$ cat config.mk
export PLATFORM = ihp-sg13g2
export DESIGN_NAME = instruction_fetch_flat
export DESIGN_NICKNAME = d
export VERILOG_FILES = /design/src/rtl/instruction_fetch_if.sv /design/src/rtl/instruction_fetch.sv /design/src/flat_wrapper.sv
export SDC_FILE = /design/constraint.sdc
export NUM_CORES = 1
export LEC_CHECK = 0
export BUFFER_PORTS_ARGS = -buffer_cell sg13g2_buf_4
export CAP_MARGIN = 5
export CORE_UTILIZATION = 36
export CTS_CLUSTER_DIAMETER = 50
export CTS_CLUSTER_SIZE = 4
export DETAILED_ROUTE_END_ITERATION = 8
export PLACE_DENSITY = 0.62
export REMOVE_ABC_BUFFERS = 1
export SYNTH_ARGS = -nofsm -noshare
export SYNTH_HDL_FRONTEND = slang
export SYNTH_SLANG_ARGS = --single-unit
$ cat constraint.sdc
create_clock -name clock -period 2.9 [get_ports clock]
set_input_delay 0.29 -clock clock [delete_from_list [all_inputs] [get_ports clock]]
set_output_delay 0.29 -clock clock [all_outputs]
set_load 0.01 [all_outputs]
$ cat src/rtl/instruction_fetch_if.sv
// Instruction-memory read bus between the fetch unit (master) and the IM (slave).
// The master raises im_req with a stable im_addr until the slave answers with im_ack.
interface instruction_fetch_if;
    logic        im_req;
    logic [31:0] im_addr;
    logic [31:0] im_rdata;
    logic        im_ack;

    modport master (
        output im_req,
        output im_addr,
        input  im_rdata,
        input  im_ack
    );

    modport slave (
        input  im_req,
        input  im_addr,
        output im_rdata,
        output im_ack
    );
endinterface

$ cat src/rtl/instruction_fetch.sv
// Fetch stage: owns the PC, reads the IM over a req/ack bus with a timeout,
// and holds the fetched word for the rest of the multicycle instruction.
module instruction_fetch #(
    parameter logic [31:0] RESET_PC = 32'h0000_0000,
    parameter int          TIMEOUT  = 15,
    parameter logic [31:0] NOP_INSN = 32'h4000_0009
) (
    input  logic                       clock,
    input  logic                       reset,
    input  logic                       enable_fetch,
    input  logic                       enable_writeback,
    input  logic [1:0]                 pc_select,
    input  logic [13:0]                imm_14bit,
    input  logic [23:0]                imm_24bit,
    instruction_fetch_if.master        bus,
    output logic [31:0]                instruction,
    output logic [31:0]                pc,
    output logic                       fetch_busy,
    output logic                       fetch_done,
    output logic                       fetch_error
);

    typedef enum logic [1:0] {
        IDLE = 2'd0,
        WAIT = 2'd1,
        DONE = 2'd2
    } state_t;

    localparam logic [7:0] LAST_WAIT = 8'(TIMEOUT - 1);

    state_t      state;
    state_t      next_state;
    logic [7:0]  wait_count;
    logic [31:0] addr_latch;

    logic        latch_addr;
    logic        load_insn;
    logic        load_nop;
    logic        set_error;
    logic        clear_error;
    logic        count_up;

    logic [31:0] branch_offset;
    logic [31:0] jump_offset;
    logic [31:0] next_pc;

    always_ff @(posedge clock or posedge reset) begin
        if (reset) begin
            state <= IDLE;
        end else begin
            state <= next_state;
        end
    end

    // Misaligned starts skip the bus entirely and go straight to DONE with a NOP.
    always_comb begin
        next_state  = state;
        latch_addr  = 1'b0;
        load_insn   = 1'b0;
        load_nop    = 1'b0;
        set_error   = 1'b0;
        clear_error = 1'b0;
        count_up    = 1'b0;
        case (state)
            IDLE: begin
                if (enable_fetch) begin
                    if (pc[1:0] == 2'b00) begin
                        latch_addr  = 1'b1;
                        clear_error = 1'b1;
                        next_state  = WAIT;
                    end else begin
                        load_nop   = 1'b1;
                        set_error  = 1'b1;
                        next_state = DONE;
                    end
                end
            end
            WAIT: begin
                if (bus.im_ack) begin
                    load_insn  = 1'b1;
                    next_state = DONE;
                end else if (wait_count == LAST_WAIT) begin
                    load_nop   = 1'b1;
                    set_error  = 1'b1;
                    next_state = DONE;
                end else begin
                    count_up = 1'b1;
                end
            end
            DONE: begin
                next_state = IDLE;
            end
            default: begin
                next_state = IDLE;
            end
        endcase
    end

    always_ff @(posedge clock or posedge reset) begin
        if (reset) begin
            wait_count  <= 8'd0;
            addr_latch  <= 32'd0;
            instruction <= 32'd0;
            fetch_error <= 1'b0;
        end else begin
            if (latch_addr) begin
                wait_count <= 8'd0;
                addr_latch <= pc;
            end else if (count_up) begin
                wait_count <= wait_count + 8'd1;
            end
            if (load_insn) begin
                instruction <= bus.im_rdata;
            end else if (load_nop) begin
                instruction <= NOP_INSN;
            end
            if (set_error) begin
                fetch_error <= 1'b1;
            end else if (clear_error) begin
                fetch_error <= 1'b0;
            end
        end
    end

    // Offsets are in halfwords and relative to the branch/jump's own address.
    assign branch_offset = {{17{imm_14bit[13]}}, imm_14bit, 1'b0};
    assign jump_offset   = {{7{imm_24bit[23]}}, imm_24bit, 1'b0};

    always_comb begin
        next_pc = pc + 32'd4;
        case (pc_select)
            2'b01:   next_pc = pc + branch_offset;
            2'b10:   next_pc = pc + jump_offset;
            default: next_pc = pc + 32'd4;
        endcase
    end

    always_ff @(posedge clock or posedge reset) begin
        if (reset) begin
            pc <= RESET_PC;
        end else if (enable_writeback) begin
            pc <= next_pc;
        end
    end

    assign bus.im_req  = (state == WAIT);
    assign bus.im_addr = addr_latch;
    assign fetch_busy  = (state == WAIT);
    assign fetch_done  = (state == DONE);

endmodule

$ cat src/flat_wrapper.sv
// flat-port wrapper written by rule: the top's interface ports become plain ports
module instruction_fetch_flat 
#(
    parameter logic [31:0] RESET_PC = 32'h0000_0000,
    parameter int          TIMEOUT  = 15,
    parameter logic [31:0] NOP_INSN = 32'h4000_0009
)
  (clock, reset, enable_fetch, enable_writeback, pc_select, imm_14bit, imm_24bit, instruction, pc, fetch_busy, fetch_done, fetch_error, bus_im_req, bus_im_addr, bus_im_rdata, bus_im_ack);
  instruction_fetch_if bus_i ();
  input  logic clock;
  input  logic reset;
  input  logic enable_fetch;
  input  logic enable_writeback;
  input  logic [1:0] pc_select;
  input  logic [13:0] imm_14bit;
  input  logic [23:0] imm_24bit;
  output logic [31:0] instruction;
  output logic [31:0] pc;
  output logic fetch_busy;
  output logic fetch_done;
  output logic fetch_error;
  output wire logic [$bits(bus_i.im_req)-1:0] bus_im_req;
  output wire logic [$bits(bus_i.im_addr)-1:0] bus_im_addr;
  input wire logic [$bits(bus_i.im_rdata)-1:0] bus_im_rdata;
  input wire logic [$bits(bus_i.im_ack)-1:0] bus_im_ack;
  assign bus_im_req = bus_i.im_req;
  assign bus_im_addr = bus_i.im_addr;
  assign bus_i.im_rdata = bus_im_rdata;
  assign bus_i.im_ack = bus_im_ack;
  instruction_fetch #(.RESET_PC(RESET_PC), .TIMEOUT(TIMEOUT), .NOP_INSN(NOP_INSN)) u_core (.clock(clock), .reset(reset), .enable_fetch(enable_fetch), .enable_writeback(enable_writeback), .pc_select(pc_select), .imm_14bit(imm_14bit), .imm_24bit(imm_24bit), .bus(bus_i), .instruction(instruction), .pc(pc), .fetch_busy(fetch_busy), .fetch_done(fetch_done), .fetch_error(fetch_error));
endmodule
==> results of run 1 <==
-- report_power, final --
group	switching, mW	total [mW]	internal [mW]
Sequential	0.363	3.17	2.81
Clock	0.438	1.27	0.833
Combinational	1.24	2.58	1.34
Total	2.04	7.03	4.98
-- registers in the layout, summed over array words and instances, names as in the netlist --
name and cells:
u_core.state 2, u_core.instruction 32, u_core.wait_count 8, u_core.fetch_error 1
u_core.pc 31, u_core.bus.im_addr 31
-- per-layer routing --
metal,share of wire,vias to the layer above,global-route usage
Metal1,-,3202,-
Metal2,0.50,2826,0.181
Metal3,0.49,89,0.134
Metal4,0.018,0,0.00120
Metal5,0,-,0
-- metrics by stage --
stage	setup slack, ns	std cells
after global placement	0.0854	969
after CTS	0.331	993
after floorplan	-0.236	721
after detailed placement	0.00659	969
final	0.352	993
after global routing	0.116	993
-- final cells by class --
class                   count  area, um2  share of cell area
flip-flops and latches    105       5140               0.334
tie cells                   2       14.5            0.000942
multi-input cells         546       6000               0.389
repair buffers            248       3100               0.201
inverters                  68        370              0.0240
clock buffers              17        749              0.0486
clock inverters             7       38.1             0.00247
-- kinds of logic after synthesis --
logic type	count (synthesis)	synth area share
compound gates	168	0.146
xor+xnor	50	0.0596
buf+inv	138	0.0839
flops	105	0.423
mux	56	0.0838
other cells	1	0.000596
simple gates	272	0.204
-- cell usage in the layout (no fill, tap or decap) --
cell / n
nand2_2: 1
buf_2: 5
buf_8: 2
buf_1: 67
nor3_1: 21
nor2_1: 48
and2_1: 20
nand3_1: 31
or4_1: 7
buf_16: 16
and4_1: 9
tielo: 2
nor4_1: 9
mux2_1: 54
or3_1: 2
or2_1: 18
buf_4: 175
nand2b_2: 1
nand2b_1: 9
nor2_2: 1
nor2b_1: 11
nand4_1: 12
a21oi_2: 3
nor2b_2: 1
and3_1: 9
nand2_1: 56
inv_1: 75
a21o_1: 17
nand3b_1: 6
a21oi_1: 32
a22oi_1: 43
xnor2_1: 31
xor2_1: 19
mux2_2: 2
dfrbpq_1: 105
o21ai_1: 55
a221oi_1: 18
-- final timing paths --
check | end | slack (ns) | cells after the start
min in group asynchronous | u_core.pc[20] | 0.35 | 2
max in group asynchronous | u_core.instruction[19] | 1.92 | 5
setup reg to reg | u_core.pc[31] | 0.40 | 13
hold / removal | u_core.instruction[0] | 0.17 | 3
setup / recovery | u_core.pc[25] | 0.35 | 16
hold reg to reg | u_core.bus.im_addr[1] | 0.28 | 1
-- worst min-delay path, delay by kind of cell --
family / cells / cell delay (ns)
compound gates: 1 / 0.05
buf+inv: 2 / 0.09
==> reports/metrics.csv, run 1 <==
metric;value;unit
wl_metal4;501;um
cp-end-kind;flop;
final_util;0.463;
design.core.area;33300;um2
io_buffers;174;
hold_viol_final;0;
p_per_area;456;nW/um2
placed_area;14600;um2
synth_cell_type_count;36;
synth_area_per_cell;15.4;um2
worstMarginPinSlew;0.519;ns
drtAntennaViolNets;0;
die_w;219;um
cts.clk_slew.worst_paths;0.03;ns
area.growth.synth_to_final;26.6;%
yosys.cell_count.top_type;dfrbpq_1;
drt_pass1_iterations;4;
max_cap_viol_count;0;
crit_buf_inv;4;
vdd.ir_drop.worst;7780;uV
fin_skew;0.00476;ns
yosys_warnings;1;
fmax;392;MHz
ios;177;
routed_wl;27800;um
viasPerCell;6.16;
synth_flop_cell;dfrbpq_1;
fill_cells;1999;
gp_congestion;0.528;
violations;max-fanout violations;
rsz0062_at_grt;false;
cts_tree;done;
diodes;0;
rows;48;
setup.worst_path.start_class;input pin;
cts_max_path_buffers;2;
slowest_stage;buf_1;
cts_sinks;105;
stdcell_area;15400;um2
ys_seq_area_frac;0.423;
cpMostUsedCell;buf_1;
grt_use_total;0.0777;
timing.hold.ws;0.166;ns
crit_start;pc_select[0];
required;3.08;ns
relSlewSlack;0.793;
holdBufCountCts;0;
synth_common_cells;dfrbpq_1 (105), inv_1 (68), nand2_1 (56);
post-cts-setup-buffers;0;
min_path_type;in2reg;
drt_iter0_drc;270;
cts_buffers;17;
power.total;7.03;mW
dieArea;47900;um2
drv_fanout;1;
crit_arrival;2.73;ns
start_util;0.366;
cts_root_buf;buf_8;
min_from;bus_im_rdata[0];
fin_crit_sh;0.879;
drive_gt1_frac;0.208;
drc;0;
min_period;2.55;ns
max_stage_delay;0.22;ns
drv_slew;0;
yosys-top-cells-area;dfrbpq_1 (42%), mux2_1 (8.0%), o21ai_1 (4.1%), a22oi_1 (3.8%), xnor2_1 (3.7%);
crit_chain;buf_4 -> nand2b_2 -> buf_1 -> and3_1 -> o21ai_1 -> a21o_1 -> nand2_2 -> a221oi_1 -> buf_1 -> o21ai_1 -> nor3_1 -> a21o_1 -> buf_1 -> a21oi_1 -> mux2_1 -> or4_1;
cts-resized-gates;0;
yosys_register_bits;105;
num_vias;6117;
setup_viol;0;
synth_area_leader_cell;dfrbpq_1;
worstReg2RegStart;u_core.pc[5];
hpwl;22600;um
critPathTopFamily;compound AO/OA/AOI/OAI gates;
leakagePower;1220;nW
clk_latency;0.30;ns
outcome;complete, but fails checks;
crit_type;in2reg;
nets;1065;
wl_per_cell;28.0;um
metal2_length;13800;um
syn_area;12200;um2
yosys.area.top_type_share;0.423;
synthCells;790;
antenna_found_initial;0;
grt_pass1_wl;43300;um
fin_tns_setup;0;ns
die_height;219;um
crit_fanout;8;
htree_levels;4;
grt_pass1_vias;6342;
tap_cells;0;
globalRouteOverflowTotal;0;
grt_max_degree;17;
wl_metal3;13500;um
Note: power is estimated with default switching activity, not from simulation.
==> inputs of run 2 (changes only) <==
Settings changed: REMOVE_ABC_BUFFERS 1 to unset.
==> run 2 against run 1 <==
Net effect:
- the run still ends with max-fanout violations unresolved
- sequential power is essentially flat
- clock-buffer cell count is the same
- fmax shrank 1.1%
- critical endpoint is now u_core.pc[27]
==> reports/metrics.csv, run 2 (synthesized netlist as in run 1, its figures left out) <==
metric;value;unit;change
reg2reg_depth;13;;unchanged
grt_max_degree;17;;unchanged
post-cts-setup-buffers;0;;unchanged
design.core.area;33300;um2;unchanged
antenna_found_initial;0;;unchanged
violations;max-fanout violations;;
htree_levels;4;;unchanged
holdPathStages;3;;unchanged
wl_per_cell;27.8;um;-0.48%
drt_pass1_iterations;4;;unchanged
fin_skew;0.0181;ns;+0.0133 ns
ios;177;;unchanged
fmax;388;MHz;-1.1%
gp_congestion;0.511;;-3.2%
nets;1069;;+0.38%
cts_max_path_buffers;2;;unchanged
die_w;219;um;unchanged
cts_sinks;105;;unchanged
clk_latency;0.31;ns;about the same
min_path_type;in2reg;;
largest_reg_flops;32;;unchanged
cts_root_buf;buf_8;;
routed_wl;27800;um;about the same
grt_pass1_vias;6389;;+0.74%
relSlewSlack;0.827;;+0.0340
cts.clk_slew.worst_paths;0.03;ns;about the same
area.growth.synth_to_final;26.7;%;
crit_arrival;2.75;ns;+0.02 ns
drive_gt1_frac;0.204;;-0.00485
start_util;0.366;;unchanged
num_vias;6153;;+0.59%
worst_slack;0.325;ns;-0.0273 ns
rsz0062_at_grt;false;;
fin_tns_setup;0;ns;unchanged
cts_buffers;17;;unchanged
io_buffers;174;;unchanged
diodes;0;;unchanged
outcome;complete, but fails checks;;
p_per_area;456;nW/um2;about the same
setup.worst_path.start_class;input pin;;
cts_tree;done;;
crit_type;in2reg;;
min_period;2.58;ns;+0.0273 ns
die_height;219;um;unchanged
wl_metal4;771;um;+54%
worstMarginPinSlew;0.434;ns;-0.0853 ns
required;3.08;ns;about the same
drtAntennaViolNets;0;;unchanged
timing.hold.ws;0.152;ns;-0.0135 ns
max_cap_viol_count;0;;unchanged
grt_pass1_wl;43200;um;-0.28%
tap_cells;0;;unchanged
largest-register;u_core.instruction;;
hold_viol_final;0;;unchanged
hpwl;22400;um;-0.52%
viasPerCell;6.17;;+0.18%
drc;0;;unchanged
vdd.ir_drop.worst;4530;uV;-42%
crit_fanout;7;;-1
leakagePower;1210;nW;-0.43%
dieArea;47900;um2;unchanged
drv_fanout;1;;unchanged
fin_crit_sh;0.888;;+0.00940
holdBufCountCts;0;;unchanged
place_ws;-0.00492;ns;-0.0115 ns
final_util;0.464;;+0.000491
wl_metal3;13100;um;-2.8%
setup_viol;0;;unchanged
drt_iter0_drc;322;;+19%
grt_use_total;0.0776;;-0.000162
cts-resized-gates;0;;unchanged
drv_slew;0;;unchanged
metal2_length;13800;um;+0.63%
globalRouteOverflowTotal;0;;unchanged
cp-end-kind;flop;;
rows;48;;unchanged
layout_common_cells;buf_4 (174), dfrbpq_1 (105), inv_1 (75), buf_1 (75), nand2_1 (56);;
layout_commonest_cell;buf_4;;
-- run 2: changes by cell type in the layout (fill, tap and decap cells not counted) --
cell,previous run,this run
buf_1,67,75
buf_4,175,174
buf_2,5,2
-- run 2: layout make-up --
| type | count | area [um2] |
|---|---|---|
| Fill cell | 2021 | 17800 |
| Inverter | 68 | 370 |
| Tie cell | 2 | 14.5 |
| Clock inverter | 7 | 38.1 |
| Clock buffer | 17 | 749 |
| Sequential cell | 105 | 5140 |
| Multi-Input combinational cell | 546 | 6000 |
| Timing Repair Buffer | 252 | 3110 |
-- run 2: worst paths after layout --
| check | start | end | slack, ns |
|---|---|---|---|
| max reg2reg | u_core.pc[3] | u_core.pc[26] | 0.48 |
| min | bus_im_rdata[30] | u_core.instruction[30] | 0.15 |
| max in group asynchronous | reset | u_core.bus.im_addr[10] | 1.83 |
| max | pc_select[0] | u_core.pc[27] | 0.32 |
| min in group asynchronous | reset | u_core.instruction[25] | 0.33 |
| min reg2reg | u_core.bus.im_addr[1] | u_core.bus.im_addr[1] | 0.28 |
-- run 2: layer usage --
metal,track usage,share of wire,vias to the layer above
Metal5,0,0,-
Metal4,0.00368,0.028,0
Metal3,0.128,0.47,122
Metal2,0.184,0.50,2823
Metal1,-,-,3208
-- run 2: per-stage QoR --
stage | power [mW] | instance area (um2) | cells
floorplan | 4.63 | 12200 | 791
CTS | 7.10 | 15400 | 997
detailed placement | 5.80 | 14600 | 973
global placement | 5.78 | 14600 | 973
finish | 7.04 | 15400 | 997
global route | 7.45 | 15400 | 997
-- run 2: critical path, cell delays in order --
cell      delay (ns)
buf_4           0.07
nand2b_2        0.17
buf_8           0.13
buf_2           0.10
mux2_1          0.18
xor2_1          0.12
nand2_1         0.09
nor4_1          0.07
a221oi_1        0.38
o21ai_1         0.20
or4_1           0.26
and2_1          0.09
a221oi_1        0.20
buf_1           0.21
o21ai_1         0.11
xor2_1          0.10
-- run 2: report_power, final --
group          switching (mW)  internal [mW]  total (mW)
Clock                   0.441          0.834        1.28
Sequential              0.351           2.81        3.16
Combinational            1.26           1.34        2.60
Total                    2.05           4.99        7.04
==> inputs of run 3 (changes only) <==
Settings changed: RECOVER_POWER set to 25.
==> run 3 against run 2 <==
Net effect:
- the flow still finishes with violations (max-fanout violations)
- largest power group unchanged
- via count down 0.54%
- sequential power barely moved
- core utilization about the same
- clock skew grew 0.0024 ns
==> reports/metrics.csv, run 3 (synthesized netlist as in run 1, its figures left out) <==
metric;value;unit;change
max_stage_delay;0.38;ns;about the same
num_vias;6120;;-0.54%
grt_pass1_vias;6389;;unchanged
layout_commonest_cell;buf_4;;
crit_type;in2reg;;
relSlewSlack;0.827;;about the same
metal2_length;13800;um;-0.64%
hpwl;22400;um;unchanged
grt_use_total;0.0776;;unchanged
post-cts-setup-buffers;0;;unchanged
rows;48;;unchanged
cts_sinks;105;;unchanged
holdBufCountCts;0;;unchanged
start_util;0.366;;unchanged
wl_per_cell;27.8;um;-0.13%
slowest_stage;a221oi_1;;
dieArea;47900;um2;unchanged
routed_wl;27700;um;-0.13%
cts-resized-gates;0;;unchanged
diodes;0;;unchanged
cts_max_path_buffers;2;;unchanged
worstMarginPinSlew;0.435;ns;+0.00127 ns
crit_chain;buf_4 -> nand2b_2 -> buf_8 -> buf_2 -> mux2_1 -> xor2_1 -> nand2_1 -> nor4_1 -> a221oi_1 -> o21ai_1 -> or4_1 -> and2_1 -> a221oi_1 -> buf_1 -> o21ai_1 -> xor2_1;;
fmax;388;MHz;-0.15%
crit_buf_inv;4;;unchanged
design.core.area;33300;um2;unchanged
reg2reg_depth;13;;unchanged
outcome;complete, but fails checks;;
drive_gt1_frac;0.197;;-0.00702
drt_pass1_iterations;4;;unchanged
holdPathStages;3;;unchanged
timing.hold.ws;0.151;ns;-0.000690 ns
worst_slack;0.321;ns;-0.00393 ns
die_height;219;um;unchanged
hold_viol_final;0;;unchanged
crit_fanout;7;;unchanged
cp_num_cells;16;;unchanged
layout_common_cells;buf_4 (167), dfrbpq_1 (105), buf_1 (76), inv_1 (75), nand2_1 (56);;
setup.worst_path.start_class;input pin;;
tap_cells;0;;unchanged
power.total;7.02;mW;-0.20%
min_period;2.58;ns;+0.00393 ns
violations;max-fanout violations;;
globalRouteOverflowTotal;0;;unchanged
viasPerCell;6.14;;-0.54%
htree_levels;4;;unchanged
critPathTopFamily;compound AO/OA/AOI/OAI gates;;
die_w;219;um;unchanged
fin_crit_sh;0.889;;+0.00135
gp_congestion;0.511;;unchanged
cts_root_buf;buf_8;;
fin_tns_setup;0;ns;unchanged
largest-register;u_core.instruction;;
stdcell_area;15400;um2;about the same
setup_viol;0;;unchanged
nets;1069;;unchanged
drv_fanout;1;;unchanged
io_buffers;174;;unchanged
cts_tree;done;;
drc;0;;unchanged
leakagePower;1210;nW;about the same
cts.clk_slew.worst_paths;0.03;ns;about the same
drv_slew;0;;unchanged
max_cap_viol_count;0;;unchanged
placed_area;14600;um2;unchanged
grt_max_degree;17;;unchanged
vdd.ir_drop.worst;4530;uV;about the same
cts_buffers;17;;unchanged
cp-end-kind;flop;;
largest_reg_flops;32;;unchanged
area.growth.synth_to_final;26.7;%;about the same
clk_latency;0.31;ns;about the same
grt_pass1_wl;43200;um;unchanged
wl_metal4;818;um;+6.1%
rsz0062_at_grt;false;;
place_ws;-0.00492;ns;unchanged
drt_iter0_drc;300;;-6.8%
p_per_area;455;nW/um2;-0.16%
antenna_found_initial;0;;unchanged
required;3.08;ns;about the same
crit_arrival;2.76;ns;about the same
wl_metal3;13100;um;about the same
min_path_type;in2reg;;
ios;177;;unchanged
drtAntennaViolNets;0;;unchanged
fin_skew;0.0204;ns;+0.00236 ns
-- run 3: changes by cell type in the layout (fill, tap and decap cells not counted), sizes merged --
cell	before	now
dlygate4sd2	0	6
buf	269	263
-- run 3: final cells by class --
type	instances	area, um2
fill	2022	17800
multi-input combinational	546	6000
sequential	105	5140
timing repair buffer	252	3100
clock buffer	17	749
inverter	68	370
clock inverter	7	38.1
tie	2	14.5
-- run 3: tightest hold or removal path, cell delays in order --
cell	delay [ns]
buf_4	0.06
inv_1	0.03
a22oi_1	0.05
-- run 3: stage by stage --
stage                      util  instances
after global routing      0.464        997
after floorplan               -        791
after CTS                 0.464        997
final                     0.464        997
after global placement    0.440        973
after detailed placement  0.440        973
-- run 3: power by group --
group          switching [mW]  internal (mW)
clock network           0.439          0.834
logic                    1.26           1.33
registers               0.349           2.81
total                    2.04           4.98
-- run 3: layer usage --
metal   GRT usage  part of all wire
Metal2      0.184              0.50
Metal3      0.128              0.47
Metal4    0.00368             0.030
Metal5          0                 0
-- run 3: final timing paths --
kind / to / start / slack [ns]
max: u_core.pc[27] / pc_select[0] / 0.32
min: u_core.instruction[30] / bus_im_rdata[30] / 0.15
max reg2reg: u_core.pc[26] / u_core.pc[3] / 0.48
min reg2reg: u_core.bus.im_addr[1] / u_core.bus.im_addr[1] / 0.28
max in group asynchronous: u_core.bus.im_addr[10] / reset / 1.69
min in group asynchronous: u_core.instruction[25] / reset / 0.47
